This run uses the IHP SG13G2 PDK with a modified .lib file. The gates' delay, capacitance and power values were changed, so the results differ from those of the original IHP SG13G2. The other PDK files (.lef, .gds, wire RC) are unchanged.

**src/rtl/dm_arbiter.sv**
```systemverilog
// rtl/dm_arbiter.sv - two-port round-robin arbiter in front of a single-port data memory
module dm_arbiter #(
    parameter int ADDR_W = 7,
    parameter int DATA_W = 32
) (
    input  logic              clk,
    input  logic              rst_n,
    input  logic              p0_req,
    input  logic              p0_wr,
    input  logic [ADDR_W-1:0] p0_addr,
    input  logic [DATA_W-1:0] p0_wdata,
    output logic              p0_gnt,
    output logic              p0_rvalid,
    output logic [DATA_W-1:0] p0_rdata,
    input  logic              p1_req,
    input  logic              p1_wr,
    input  logic [ADDR_W-1:0] p1_addr,
    input  logic [DATA_W-1:0] p1_wdata,
    output logic              p1_gnt,
    output logic              p1_rvalid,
    output logic [DATA_W-1:0] p1_rdata,
    output logic [ADDR_W-1:0] dm_addr,
    output logic              dm_rd,
    output logic              dm_wr,
    output logic [DATA_W-1:0] dm_wdata,
    input  logic [DATA_W-1:0] dm_rdata
);

    typedef enum logic {IDLE, ACCESS} state_e;

    state_e            state_q, state_d;
    logic              last_q, last_d;      // last winner; during ACCESS it is also the owner of the access
    logic              gnt0_q, gnt0_d, gnt1_q, gnt1_d;
    logic              cmd_wr_q, cmd_wr_d;
    logic [ADDR_W-1:0] cmd_addr_q, cmd_addr_d;
    logic [DATA_W-1:0] cmd_wdata_q, cmd_wdata_d;
    logic              rvalid0_q, rvalid0_d, rvalid1_q, rvalid1_d;
    logic [DATA_W-1:0] rdata0_q, rdata0_d, rdata1_q, rdata1_d;

    logic elig0, elig1, win_valid, win;

    // A port holding gnt this cycle is not re-eligible, which caps a lone port at every other cycle
    assign elig0     = p0_req & ~gnt0_q;
    assign elig1     = p1_req & ~gnt1_q;
    assign win_valid = elig0 | elig1;
    assign win       = (elig0 & elig1) ? ~last_q : elig1;

    always_comb begin
        state_d     = IDLE;
        last_d      = last_q;
        gnt0_d      = 1'b0;
        gnt1_d      = 1'b0;
        cmd_wr_d    = cmd_wr_q;
        cmd_addr_d  = cmd_addr_q;
        cmd_wdata_d = cmd_wdata_q;
        rvalid0_d   = 1'b0;
        rvalid1_d   = 1'b0;
        rdata0_d    = rdata0_q;
        rdata1_d    = rdata1_q;

        if (state_q == ACCESS && !cmd_wr_q) begin
            if (last_q) begin
                rdata1_d  = dm_rdata;
                rvalid1_d = 1'b1;
            end else begin
                rdata0_d  = dm_rdata;
                rvalid0_d = 1'b1;
            end
        end

        if (win_valid) begin
            state_d     = ACCESS;
            last_d      = win;
            gnt0_d      = ~win;
            gnt1_d      = win;
            cmd_wr_d    = win ? p1_wr    : p0_wr;
            cmd_addr_d  = win ? p1_addr  : p0_addr;
            cmd_wdata_d = win ? p1_wdata : p0_wdata;
        end
    end

    always_ff @(posedge clk or negedge rst_n) begin
        if (!rst_n) begin
            state_q     <= IDLE;
            last_q      <= 1'b1;
            gnt0_q      <= 1'b0;
            gnt1_q      <= 1'b0;
            cmd_wr_q    <= 1'b0;
            cmd_addr_q  <= '0;
            cmd_wdata_q <= '0;
            rvalid0_q   <= 1'b0;
            rvalid1_q   <= 1'b0;
            rdata0_q    <= '0;
            rdata1_q    <= '0;
        end else begin
            state_q     <= state_d;
            last_q      <= last_d;
            gnt0_q      <= gnt0_d;
            gnt1_q      <= gnt1_d;
            cmd_wr_q    <= cmd_wr_d;
            cmd_addr_q  <= cmd_addr_d;
            cmd_wdata_q <= cmd_wdata_d;
            rvalid0_q   <= rvalid0_d;
            rvalid1_q   <= rvalid1_d;
            rdata0_q    <= rdata0_d;
            rdata1_q    <= rdata1_d;
        end
    end

    assign p0_gnt    = gnt0_q;
    assign p1_gnt    = gnt1_q;
    assign p0_rvalid = rvalid0_q;
    assign p1_rvalid = rvalid1_q;
    assign p0_rdata  = rdata0_q;
    assign p1_rdata  = rdata1_q;
    assign dm_addr   = cmd_addr_q;
    assign dm_wdata  = cmd_wdata_q;
    assign dm_wr     = (state_q == ACCESS) &  cmd_wr_q;
    assign dm_rd     = (state_q == ACCESS) & ~cmd_wr_q;

endmodule

```
**config.mk**
```make
export PLATFORM = ihp-sg13g2
export DESIGN_NAME = dm_arbiter
export DESIGN_NICKNAME = d
export VERILOG_FILES = /design/src/rtl/dm_arbiter.sv
export SDC_FILE = /design/constraint.sdc
export NUM_CORES = 1
export LEC_CHECK = 0
export ABC_AREA = 1
export BUFFER_PORTS_ARGS = -buffer_cell sg13g2_buf_2
export CORE_AREA = 18 18 216 121
export DETAILED_ROUTE_END_ITERATION = 8
export DIE_AREA = 0 0 234 139
export HOLD_SLACK_MARGIN = 0.15
export LIB_FILES = /design/modified/sg13g2_stdcell_typ_1p20V_25C.lib
export PLACE_DENSITY = 0.75
export SYNTH_ARGS = -nofsm -noshare
export SYNTH_HDL_FRONTEND = slang
export SYNTH_SLANG_ARGS = --single-unit
```
**constraint.sdc**
```tcl
create_clock -name clk -period 1 [get_ports clk]
set_input_delay 0.2 -clock clk [delete_from_list [all_inputs] [get_ports clk]]
set_output_delay 0.2 -clock clk [all_outputs]
set_load 0.1 [all_outputs]
```
**ihp-sg13g2_excerpts/config.mk**
```make
# Some lines of ihp-sg13g2/config.mk
# The design's config.mk overrides what is set with ?=.
export DONT_USE_CELLS += \
sg13g2_lgcp_1 \
sg13g2_sighold \
sg13g2_slgcp_1 \
sg13g2_dfrbp_2
export IO_PLACER_V ?= Metal2
export IO_PLACER_H ?= Metal3
export MIN_ROUTING_LAYER    ?= Metal2
export MAX_ROUTING_LAYER    ?= Metal5
```
**ihp-sg13g2_excerpts/tech.lef**
```lef
# Some lines of ihp-sg13g2/lef/sg13g2_tech.lef
LAYER Metal2
  TYPE ROUTING ;
  DIRECTION VERTICAL ;
  PITCH 0.48 ;
  WIDTH 0.20 ;
END Metal2
LAYER Metal3
  TYPE ROUTING ;
  DIRECTION HORIZONTAL ;
  PITCH 0.42 ;
  WIDTH 0.20 ;
END Metal3
LAYER Metal4
  TYPE ROUTING ;
  DIRECTION VERTICAL ;
  PITCH 0.48 ;
  WIDTH 0.20 ;
END Metal4
LAYER Metal5
  TYPE ROUTING ;
  DIRECTION HORIZONTAL ;
  PITCH 0.42 ;
  WIDTH 0.20 ;
END Metal5
# Some lines of ihp-sg13g2/lef/sg13g2_stdcell.lef
SITE CoreSite
  CLASS CORE ;
  SIZE 0.48 BY 3.78 ;
END CoreSite
```
**ihp-sg13g2_excerpts/setRC.tcl**
```tcl
# Some lines of ihp-sg13g2/setRC.tcl
# kohm/um and pF/um, for estimates until the routed wires are extracted.
set_layer_rc -layer Metal2 -resistance 2.53519E-03 -capacitance 1.69121E-04
set_layer_rc -layer Metal3 -resistance 1.54329E-03 -capacitance 1.82832E-04
set_layer_rc -layer Metal4 -resistance 6.31424E-04 -capacitance 1.66454E-04
set_layer_rc -layer Metal5 -resistance 6.84051E-04 -capacitance 8.57431E-05
set_wire_rc -signal -resistance 2.07259E-03 -capacitance 1.73072E-04
set_wire_rc -clock -resistance 2.48603E-03 -capacitance 1.44812E-04
```
**ihp-sg13g2_excerpts/modified/cells.lib**
```liberty
/* modified .lib: these are not the original PDK's values */
/* Excerpt of the modified library that the flow read. It holds, for a selection of cell families,
   the type with the most total area after synthesis (run 1). Some cells of the worst setup path
   after layout (run 1) are included. Delay tables are given for some arcs of that path, cut to the
   rows and columns near its slews and loads. Of an arc's conditions, only those that set its delay
   on the path are kept. The other tables are samples, cut to their first index points. Everything
   else is left out. */
/* /design/modified/sg13g2_stdcell_typ_1p20V_25C.lib (modified) */
library (sg13g2_stdcell_typ_1p20V_25C) {
  delay_model : table_lookup;
  capacitive_load_unit (1,pf);
  leakage_power_unit : "1pW";
  time_unit : "1ns";
  voltage_unit : "1V";
  nom_voltage : 1.2;
  power_lut_template (POWER_7x7ds1) {
    variable_1 : input_transition_time;
    variable_2 : total_output_net_capacitance;
  }
  lu_table_template (TIMING_DELAY_7x7ds1) {
    variable_1 : input_net_transition;
    variable_2 : total_output_net_capacitance;
  }
  power_lut_template (passive_POWER_7x1ds1) {
    variable_1 : input_transition_time;
  }
  cell (sg13g2_a21oi_1) {
    area : 9.072;
    cell_leakage_power : 314.812;
    pin (Y) {
      direction : "output";
      function : "!((A1*A2)+B1)";
      timing () {
        related_pin : "B1";
        timing_sense : negative_unate;
        timing_type : combinational;
        when : "(A1 * !A2)";
        cell_rise (TIMING_DELAY_7x7ds1) {
          index_1 ("0.0186, 0.0966");
          index_2 ("0.001, 0.0234");
          values ( \
            "0.0261086, 0.10495", \
            "0.0421698, 0.12574" \
          );
        }
      }
      internal_power () {
        related_pin : "B1";
        rise_power (POWER_7x7ds1) {
          index_1 ("0.0186, 0.0966");
          index_2 ("0.001, 0.0234");
          values ( \
            "0.00185202, 0.00222153", \
            "0.00180293, 0.00201601" \
          );
        }
      }
    }
    pin (A1) {
      direction : "input";
      capacitance : 0.0036167;
    }
    pin (A2) {
      direction : "input";
      capacitance : 0.00365939;
    }
    pin (B1) {
      direction : "input";
      capacitance : 0.00345395;
    }
  }
  cell (sg13g2_and3_1) {
    area : 12.7008;
    cell_leakage_power : 382.788;
    pin (X) {
      direction : "output";
      function : "(A*B*C)";
      timing () {
        related_pin : "A";
        timing_sense : positive_unate;
        timing_type : combinational;
        cell_rise (TIMING_DELAY_7x7ds1) {
          index_1 ("0.0186, 0.0966, 0.174");
          index_2 ("0.001, 0.0234, 0.039");
          values ( \
            "0.0548392, 0.10096, 0.127777", \
            "0.074237, 0.120669, 0.147662", \
            "0.0883579, 0.135726, 0.162733" \
          );
        }
      }
    }
    pin (A) {
      direction : "input";
      capacitance : 0.00261179;
    }
    pin (B) {
      direction : "input";
      capacitance : 0.00258984;
    }
    pin (C) {
      direction : "input";
      capacitance : 0.00259815;
    }
  }
  cell (sg13g2_buf_1) {
    area : 7.2576;
    pin (X) {
      direction : "output";
      function : "A";
      timing () {
        related_pin : "A";
        timing_sense : positive_unate;
        timing_type : combinational;
        cell_rise (TIMING_DELAY_7x7ds1) {
          index_1 ("0.0186, 0.0966, 0.174");
          index_2 ("0.0234, 0.039");
          values ( \
            "0.0934052, 0.128702", \
            "0.120875, 0.156229", \
            "0.138331, 0.173618" \
          );
        }
      }
    }
    pin (A) {
      direction : "input";
      capacitance : 0.00194652;
    }
  }
  cell (sg13g2_buf_8) {
    area : 23.5872;
    cell_leakage_power : 1129.08;
    pin (X) {
      direction : "output";
      function : "A";
    }
    pin (A) {
      direction : "input";
      capacitance : 0.00736657;
    }
  }
  cell (sg13g2_dfrbpq_1) {
    area : 48.9888;
    cell_leakage_power : 1138.45;
    pin (Q) {
      direction : "output";
      function : "IQ";
      timing () {
        related_pin : "CLK";
        timing_sense : non_unate;
        timing_type : rising_edge;
        cell_rise (TIMING_DELAY_7x7ds1) {
          index_1 ("0.0186, 0.0966, 0.174");
          index_2 ("0.001, 0.0234");
          values ( \
            "0.143807, 0.203832", \
            "0.178372, 0.238926", \
            "0.201988, 0.26243" \
          );
        }
      }
    }
    pin (CLK) {
      direction : "input";
      capacitance : 0.00307434;
      internal_power () {
        rise_power (passive_POWER_7x1ds1) {
          index_1 ("0.0186, 0.0966");
          values ( \
            "0.010384, 0.0100209" \
          );
        }
      }
    }
    pin (D) {
      direction : "input";
      capacitance : 0.00157578;
    }
    pin (RESET_B) {
      direction : "input";
      capacitance : 0.00564619;
    }
    ff (IQ,IQN) {
      clear : "RESET_B'";
      clocked_on : "CLK";
      next_state : "D";
    }
  }
  cell (sg13g2_inv_1) {
    area : 5.4432;
    cell_leakage_power : 143.647;
    pin (Y) {
      direction : "output";
      function : "!(A)";
    }
    pin (A) {
      direction : "input";
      capacitance : 0.0026954;
    }
  }
  cell (sg13g2_inv_2) {
    area : 7.2576;
    pin (Y) {
      direction : "output";
      function : "!(A)";
      timing () {
        related_pin : "A";
        timing_sense : negative_unate;
        timing_type : combinational;
        cell_rise (TIMING_DELAY_7x7ds1) {
          index_1 ("0.0186, 0.0966, 0.174");
          index_2 ("0.001, 0.0468, 0.078");
          values ( \
            "0.0178818, 0.0843021, 0.127549", \
            "0.0336635, 0.126716, 0.171697", \
            "0.0413265, 0.160105, 0.210484" \
          );
        }
        cell_fall (TIMING_DELAY_7x7ds1) {
          index_1 ("0.0186, 0.0966");
          index_2 ("0.001, 0.0468");
          values ( \
            "0.0173028, 0.0716669", \
            "0.0342181, 0.117249" \
          );
        }
      }
    }
    pin (A) {
      direction : "input";
      capacitance : 0.00533439;
    }
  }
  cell (sg13g2_nand2_1) {
    area : 7.2576;
    cell_leakage_power : 133.243;
    pin (Y) {
      direction : "output";
      function : "!(A*B)";
      timing () {
        related_pin : "A";
        timing_sense : negative_unate;
        timing_type : combinational;
        cell_fall (TIMING_DELAY_7x7ds1) {
          index_1 ("0.0186, 0.0966, 0.174");
          index_2 ("0.001, 0.0234, 0.039");
          values ( \
            "0.0244209, 0.100555, 0.152185", \
            "0.0428743, 0.134135, 0.186443", \
            "0.0532759, 0.16297, 0.218854" \
          );
        }
      }
      internal_power () {
        related_pin : "B";
        rise_power (POWER_7x7ds1) {
          index_1 ("0.0186, 0.0966, 0.174");
          index_2 ("0.001, 0.0234");
          values ( \
            "0.00138107, 0.00148553", \
            "0.00127306, 0.00138915", \
            "0.00135543, 0.00134549" \
          );
        }
      }
    }
    pin (A) {
      direction : "input";
      capacitance : 0.0034054;
    }
    pin (B) {
      direction : "input";
      capacitance : 0.00351418;
    }
  }
  cell (sg13g2_nor2_1) {
    area : 7.2576;
    cell_leakage_power : 219.747;
    pin (Y) {
      direction : "output";
      function : "!(A+B)";
    }
    pin (A) {
      direction : "input";
      capacitance : 0.00328393;
    }
    pin (B) {
      direction : "input";
      capacitance : 0.00315258;
    }
  }
  cell (sg13g2_nor2_2) {
    area : 10.8864;
    pin (Y) {
      direction : "output";
      function : "!(A+B)";
      timing () {
        related_pin : "B";
        timing_sense : negative_unate;
        timing_type : combinational;
        cell_rise (TIMING_DELAY_7x7ds1) {
          index_1 ("0.0186, 0.0966");
          index_2 ("0.001, 0.0234, 0.039");
          values ( \
            "0.0282654, 0.0903787, 0.131927", \
            "0.0469423, 0.12125, 0.163732" \
          );
        }
      }
    }
    pin (A) {
      direction : "input";
      capacitance : 0.00626759;
    }
    pin (B) {
      direction : "input";
      capacitance : 0.00605267;
    }
  }
  cell (sg13g2_o21ai_1) {
    area : 9.072;
    cell_leakage_power : 339.395;
    pin (Y) {
      direction : "output";
      function : "!((A1+A2)*B1)";
      timing () {
        related_pin : "A1";
        timing_sense : negative_unate;
        timing_type : combinational;
        cell_rise (TIMING_DELAY_7x7ds1) {
          index_1 ("0.0186, 0.0966, 0.174");
          index_2 ("0.001, 0.0234, 0.039");
          values ( \
            "0.0701836, 0.234808, 0.347533", \
            "0.100116, 0.268834, 0.381856", \
            "0.119578, 0.297953, 0.411389" \
          );
        }
      }
    }
    pin (A1) {
      direction : "input";
      capacitance : 0.00377614;
    }
    pin (A2) {
      direction : "input";
      capacitance : 0.00374147;
    }
    pin (B1) {
      direction : "input";
      capacitance : 0.00359479;
    }
  }
}
```
Results with the modified .lib:
; The excerpt's cells in the synthesized netlist (run 1)
[synth_cell_usage]
columns = lib_cell, n, area_um2
row1 = dfrbpq_1, 110, 5388.8
row2 = a21oi_1, 104, 943.5
row3 = nand2_1, 82, 595.1
row4 = and3_1, 40, 508.0
row5 = nor2_1, 64, 464.5
row6 = buf_8, 12, 283.0
row7 = inv_1, 34, 185.1
row8 = buf_1, 8, 58.1
row9 = inv_2, 4, 29.0
row10 = nor2_2, 1, 10.9
row11 = o21ai_1, 1, 9.1
row12 = types not in the excerpt (6), 18, 196.0
row13 = total, 478, 8671.0

; Cell delays on the worst setup path of the routed design (run 1)
; Loads are pin plus wire capacitance. Wire resistance can move a delay away from a plain table lookup.
[layout_path_start]
path_kind = reg-to-reg
launch_clock_arrival_ns = 0.2129
[layout_arcs]
columns = lib_cell, arc, edge_in_out, input_wire_delay_ns, input_transition_ns, output_load_pF, cell_delay_ns, t_out_ns
row1 = dfrbpq_1, CLK to Q, rise to rise, 0.0000, 0.0221, 0.0108, 0.1715, 0.3844
row2 = inv_2, A to Y, rise to fall, 0.0001, 0.0488, 0.0134, 0.0415, 0.4260
row3 = nor2_2, B to Y, fall to rise, 0.0001, 0.0307, 0.0090, 0.0540, 0.4802
row4 = nand2_1, A to Y, rise to fall, 0.0001, 0.0519, 0.0063, 0.0519, 0.5323
row5 = inv_2, A to Y, fall to rise, 0.0001, 0.0447, 0.0257, 0.0633, 0.5956
row6 = buf_1, A to X, rise to rise, 0.0008, 0.0621, 0.0354, 0.1355, 0.7319
row7 = buf_1, A to X, rise to rise, 0.0008, 0.1213, 0.0292, 0.1393, 0.8720
row8 = nor2_1, B to Y, rise to fall, 0.0002, 0.1012, 0.0071, 0.0592, 0.9315
row9 = a21oi_1, B1 to Y, fall to rise, 0.0001, 0.0393, 0.0090, 0.0589, 0.9905
[layout_path_end]
arrival_ns = 0.9906
t_required_ns = 1.0989
setup_slack_ns = 0.1083

Results with the modified .lib:
==> metrics.txt, run 1 <==
Combinational Power Share 41.7%; max-fanout violation count 1; Compound-Gate Fraction of Synth Area 11.3%; Pleak 1040 nW; maximum clock rate 1.12 GHz; hold_buf cts 109; die extent in x 234 um; post-synth top area share 62.1%; P_sw 8.29 mW; post-route cell area 13500 um2; Port Buffers 224; initial antenna violation count 0; Root Buffer buf_8; Seq cells post-synth 110; CTS tree done; Worst VDD drop 46700 uV; DP Wirelength 18700 um; # DRC 0; CP Max Fanout 7; vias per cell 5.53; drt total wl 25100 um; largest family of logic cells by synthesized area simple AND/OR/NAND/NOR gates; Area Overhead vs Synth 55.5%; RSZ-0062 raised after global routing no; Avg Inst Size Synth 18.1 um2; post-synth cell types 17; simple-gate share of the synthesized area 19.0%; Final Hold Fails 0; proportion of power drawn by the clock network 15.3%; R2R Setup Slk 0.11 ns; reg-to-reg endpoint p0_rdata[10]$_DFFE_PN0P_; WS Path Type flop to flop; slew of the pin with the lowest slew margin 0.202 ns; CP Capture Type flop; ys flop type dfrbpq_1; DP Area 10900 um2; Ant. Diodes 0; DIE HEIGHT 139 um; vias in the first global route 5158; Mapped Area 8670 um2; PostCTS Resize Cnt 0; nets 1000; CTS H-tree lvls 4; Clock Latency Late Sink 0.22 ns; Routed WL per cell 28.4 um; critical path required time 1.10 ns; largest net degree at the start of global routing 17; global-route wire length before repair 38000 um; Core Area 20200 um2; Reg clk slew, reported paths 0.02 ns; Clock Sink Count 110; total grt overflow 0; R2R Path Start state_q$_DFF_PN0_; cts bufs inserted 17; failing checks max-fanout violations; Synth Net Count 594; post-CTS setup buffers 0; First-pass DRT Iterations 4; count leader, synth dfrbpq_1; row cnt 27; multiplexer share of the synthesized area 0%; synth cell count leaders dfrbpq_1 (110), a21oi_1 (104), nand2_1 (82), nor2_1 (64), and3_1 (40); I/O pin count 225; Synth area leader dfrbpq_1; setup TNS 0 ns; GRT Util Overall 10.0%; XOR/XNOR share of the synthesized area 0%; reg2reg path depth 8; skew final 0.00408 ns; Initial Util 43.0%; Synth Warn # 1; Slew Viols, Final 0; Placer Congestion 0.566; largest cells by area after synthesis dfrbpq_1 (62%), a21oi_1 (11%), nand2_1 (6.9%); share of layout cells above drive strength 1 31.3%; final worst path period need 0.892 ns; Hold Path Class primary input to flop; Slew HR 91.9%; ANT nets after route 0; cells after synthesis 478; Int Power 10.1 mW; die footprint 32500 um2; critical path endpoint p0_rdata[10]$_DFFE_PN0P_; status finished with violations; Clock Tree Buf Depth 2; CP Data Arrival Time 0.99 ns; final setup fails 0; vias 4885; sw frac 45.1%; DRT iter0 DRCs 370; Final period util 89.2%; Reg power frac 43.0%; post-synthesis sequential area ratio 62.1%; # Max-Cap Violations 0; TAP cells 0; startpoint types flop; CP startpoint state_q$_DFF_PN0_; pwr/cell area 1360 nW/um2
[kinds of logic (layout without fill, tap and decap cells)]
| family | after synthesis | after routing |
|---|---|---|
| and+or+nand+nor | 193 | 193 |
| AOI/OAI and AO/OA | 107 | 107 |
| buffers and inverters | 68 | 474 |
| DFF | 110 | 110 |
[stage by stage]
stage	instances	util [%]	total power, mW	worst slack [ns]	hold slack, ns
after floorplan	478	-	13.8	0.0505	0.288
final	884	66.8	18.4	0.108	0.156
after detailed placement	755	54.0	15.4	0.121	0.258
after CTS	883	66.7	18.4	0.0959	0.151
after global placement	755	54.0	15.2	0.157	0.257
after global routing	884	66.8	19.0	0.0272	0.160
[cell type report]
cell class | instances | area (um2)
fillers | 946 | 6700
multi-input cells | 300 | 2630
clock buffers | 19 | 778
inverters | 38 | 214
repair buffers | 417 | 4470
flip-flops and latches | 110 | 5390
[per-layer routing]
metal,global-route usage [%],routed length (um)
Metal5,0,0
Metal4,0.366,692
Metal3,15.0,10500
Metal2,26.2,13900
[cells in the final DEF, fill, tap and decap left out, drive strengths merged]
master / n
nor3: 1
and2: 3
dfrbpq: 110
and3: 40
o21ai: 1
nor2: 65
buf: 326
a21oi: 106
dlygate4sd3: 110
nand2: 84
inv: 38
[worst min path at each step]
stage,startpoint,end,slack (ns),cells past startpoint
4_1_cts,dm_rdata[16],p1_rdata[16]$_DFFE_PN0P_,0.15,3
2_1_floorplan,rst_n,cmd_wr_q$_DFFE_PN0P_,0.29,0
6_report,dm_rdata[27],p1_rdata[27]$_DFFE_PN0P_,0.16,3
5_1_grt,dm_rdata[27],p0_rdata[27]$_DFFE_PN0P_,0.16,3
3_5_place_dp,p0_rdata[11]$_DFFE_PN0P_,p0_rdata[11]$_DFFE_PN0P_,0.26,2
3_3_place_gp,p1_rdata[10]$_DFFE_PN0P_,p1_rdata[10]$_DFFE_PN0P_,0.26,2
[sequential cells by signal (all words and copies together) (netlist names), 7 cells and up]
name and flops:
dm_wdata 32, p0_rdata 32, p1_rdata 32, dm_addr 7
[critical path, stage by stage (launching register included)]
cell	delay [ns]
dfrbpq_1	0.17
inv_2	0.04
nor2_2	0.05
nand2_1	0.05
inv_2	0.06
buf_1	0.14
buf_1	0.14
nor2_1	0.06
a21oi_1	0.06
[power by group through the flow]
stage	Sequential [mW]	Clock [mW]	Combinational [mW]
final	7.90	2.81	7.68
after detailed placement	7.90	0	7.47
after global routing	8.01	3.00	8.00
after global placement	7.88	0	7.36
after floorplan	12.8	0	1.08
after CTS	7.89	2.87	7.66
Note: power is estimated with default switching activity, not from simulation.
==> inputs of run 2 (changes only) <==
ABC_AREA = unset   (was 1)
CORE_AREA = 18 18 223 124   (was 18 18 216 121)
DIE_AREA = 0 0 241 142   (was 0 0 234 139)
PLACE_DENSITY = 0.74   (was 0.75)
Results with the modified .lib:
==> run 2 against run 1 <==
The run still ends with max-fanout violations unresolved. Synthesized area is 7.3% higher. Flip-flop and latch count stayed put. Register-to-register slack hardly changed. Setup slack worse by 0.031 ns. Critical path depth is 6 lower. Core utilization is 3.9 points lower. Highest routed layer is now Metal5.
==> metrics.txt, run 2 <==
final setup fails 0 (unchanged); post-CTS setup buffers 0 (unchanged); CP Data Arrival Time 0.72 ns (-0.27 ns); Core Area 20900 um2 (+3.4%); Hold Path Class primary input to flop; First-pass DRT Iterations 4 (unchanged); post-synth top area share 57.9% (-4.2 points); Placer Congestion 0.503 (-11%); crit path cell chain buf_2 -> buf_4; TAP cells 0 (unchanged); Synth Warn # 1 (unchanged); Ant. Diodes 0 (unchanged); vias in the first global route 4760 (-7.7%); final worst path period need 0.922 ns (+0.0308 ns); post-place setup slack 0.115 ns (-0.00541 ns); startpoint types flop; initial antenna violation count 0 (unchanged); CP max stage delay 0.22 ns (+0.05 ns); max-fanout violation count 1 (unchanged); P_sw 9.27 mW (+12%); CP Max Fanout 8 (+1); Reg power frac 41.0% (-2.0 points); Slew HR 92.2% (+0.25 points); slew of the pin with the lowest slew margin 0.196 ns (-0.00619 ns); Metal4 Use GR 0.186% (-0.18 points); largest net degree at the start of global routing 17 (unchanged); WS Path Type flop to output pin; Combinational Power Share 45.2% (+3.5 points); Synth Net Count 551 (-7.2%); Seq cells post-synth 110 (unchanged); critical path's top delay family buffers and inverters; Port Buffers 224 (unchanged); vias per cell 5.94 (+7.5%); fillers 1005 (+6.2%); post-synthesis sequential area ratio 57.9% (-4.2 points); critical path required time 0.80 ns (-0.30 ns); pwr/cell area 1550 nW/um2 (+13%); post-synth cell types 19 (+2); Int Power 11.0 mW (+9.1%); total grt overflow 0 (unchanged); failing checks max-fanout violations; Clock Latency Late Sink 0.22 ns (about the same); count leader, synth nand3_1; proportion of power drawn by the clock network 13.8% (-1.5 points); Avg Inst Size Synth 21.4 um2 (+18%); # DRC 0 (unchanged); cts bufs inserted 17 (unchanged); RSZ-0062 raised after global routing no; I/O pin count 225 (unchanged); DP Area 11600 um2 (+6.2%); GRT Metal2 Usage 27.0% (+0.86 points); final setup margin 0.0776 ns (-0.0308 ns); Initial Util 44.6% (+1.6 points); Area Overhead vs Synth 41.0%; post-route cell area 13100 um2 (-2.7%); ys flop type dfrbpq_1; global-route wire length before repair 35600 um (-6.4%); CP Capture Type output pin; multi-input logic area 3390 um2 (+29%); DIE HEIGHT 142 um (+2.2%); DRT iter0 DRCs 341 (-7.8%); slowest cell on the critical path dfrbpq_1; CTS H-tree lvls 4 (unchanged); Storage cell area 5390 um2 (unchanged); Reg clk slew, reported paths 0.02 ns (about the same); Final Hold Fails 0 (unchanged); row cnt 27 (unchanged); crit path buf inv count 2 (-2); skew final 0.00836 ns (+0.00428 ns); nets 894 (-11%); # Max-Cap Violations 0 (unchanged); Worst VDD drop 12800 uV (-73%); drt total wl 24000 um (-4.3%); global routing usage on Metal3 11.5% (-3.5 points); Mapped Area 9310 um2 (+7.3%); status finished with violations; vias 4623 (-5.4%); Root Buffer buf_8; GRT Util Overall 9.15% (-0.89 points); grt peak-use layer Metal2; Slew Viols, Final 0 (unchanged); commonest non-fill, non-tap cells in the layout buf_2 (239), nand3_1 (120), dfrbpq_1 (110); reg2reg path depth 4 (-4); Worst path depth 2 (-6); largest cells by area after synthesis dfrbpq_1 (58%), mux2_1 (12%), nand3_1 (12%); Clock Tree Buf Depth 2 (unchanged); Final period util 92.2% (+3.1 points); ANT nets after route 0 (unchanged); synth cell count leaders nand3_1 (120), dfrbpq_1 (110), mux2_1 (61), nand3b_1 (41), a21o_1 (40); maximum clock rate 1.08 GHz (-3.3%); most common cell after layout, fill and taps aside buf_2; Pleak 1150 nW (+10%); Clock Sink Count 110 (unchanged); CTS tree done; Routed WL per cell 30.9 um (+8.7%); die extent in x 241 um (+3.0%); DP Wirelength 19200 um (+2.6%); die footprint 34200 um2 (+5.2%); sw frac 45.7% (+0.60 points); share of layout cells above drive strength 1 34.2% (+2.9 points); cells after synthesis 435 (-9.0%); WHS Path Cells 3 (unchanged); Synth area leader dfrbpq_1
run 2: changes by cell type after synthesis, moves of 32 or more:
cell / change
mux2_1: +61
nand2_1: -81
nand3_1: +120
and3_1: -40
inv_1: -32
nor2_1: -64
nand3b_1: +41
a21o_1: +40
a21oi_1: -103
run 2: what timing repair did:
action	in CTS	in global routing
hold buffers	42	4
hold endpoints to repair	65	4
pin swaps	0	0
gates resized for setup	1	1
endpoints found under the setup margin	1	1
run 2: path summary, 6_finish.rpt:
kind	from	end	slack [ns]
worst min register to register	dm_wdata[20]$_DFFE_PN0P_	dm_wdata[20]$_DFFE_PN0P_	0.27
worst min-delay path	p0_wdata[26]	dm_wdata[26]$_DFFE_PN0P_	0.15
max in group asynchronous	rst_n	p1_rdata[18]$_DFFE_PN0P_	0.48
worst max-delay path	p1_gnt$_DFF_PN0_	p1_gnt	0.08
min in group asynchronous	rst_n	p0_rdata[1]$_DFFE_PN0P_	0.21
worst max register to register	last_q$_DFFE_PN1P_	p1_rdata[15]$_DFFE_PN0P_	0.10
run 2: worst min-delay path, stage by stage:
cell and delay (ns):
buf_2 0.05, nand3_1 0.03, nand3_1 0.05
run 2: power groups by stage:
| stage | Sequential [mW] | Combinational, mW | Clock [mW] |
|---|---|---|---|
| 2_1_floorplan | 14.0 | 1.65 | 0 |
| 3_3_place_gp | 8.31 | 9.04 | 0 |
| 3_5_place_dp | 8.36 | 9.10 | 0 |
| 4_1_cts | 8.33 | 9.20 | 2.82 |
| 5_1_grt | 8.48 | 9.52 | 2.98 |
| 6_report | 8.32 | 9.17 | 2.79 |
run 2: stage by stage:
stage	utilization [%]	cells	setup TNS [ns]	total power, mW	hold slack, ns
finish	62.9	778	0	20.3	0.151
global route	62.9	778	0	21.0	0.152
CTS	62.5	774	0	20.4	0.150
detailed placement	55.5	713	0	17.5	0.264
global placement	55.5	713	0	17.4	0.261
floorplan	-	435	-0.552	15.7	0.270
run 2: metal layers:
metal	up-vias	routed length, um	part of all wire (%)
Metal4	2	753	3.1
Metal5	-	18	0.075
Metal2	2171	14900	62
Metal3	113	8320	35
Metal1	2337	-	-
run 2: layout make-up:
cell class	count	share of cell area [%]
Sequential cell	110	41.1
Timing Repair Buffer	370	27.0
Multi-Input combinational cell	276	25.8
Clock buffer	19	5.93
Inverter	3	0.138
run 2: logic make-up after synthesis:
group / after synthesis / synth area share, %
AND/OR/NAND/NOR: 170 / 18.2
flip-flops: 110 / 57.9
multiplexers: 64 / 12.5
buffers and inverters: 49 / 5.65
AO/OA/AOI/OAI: 42 / 5.65
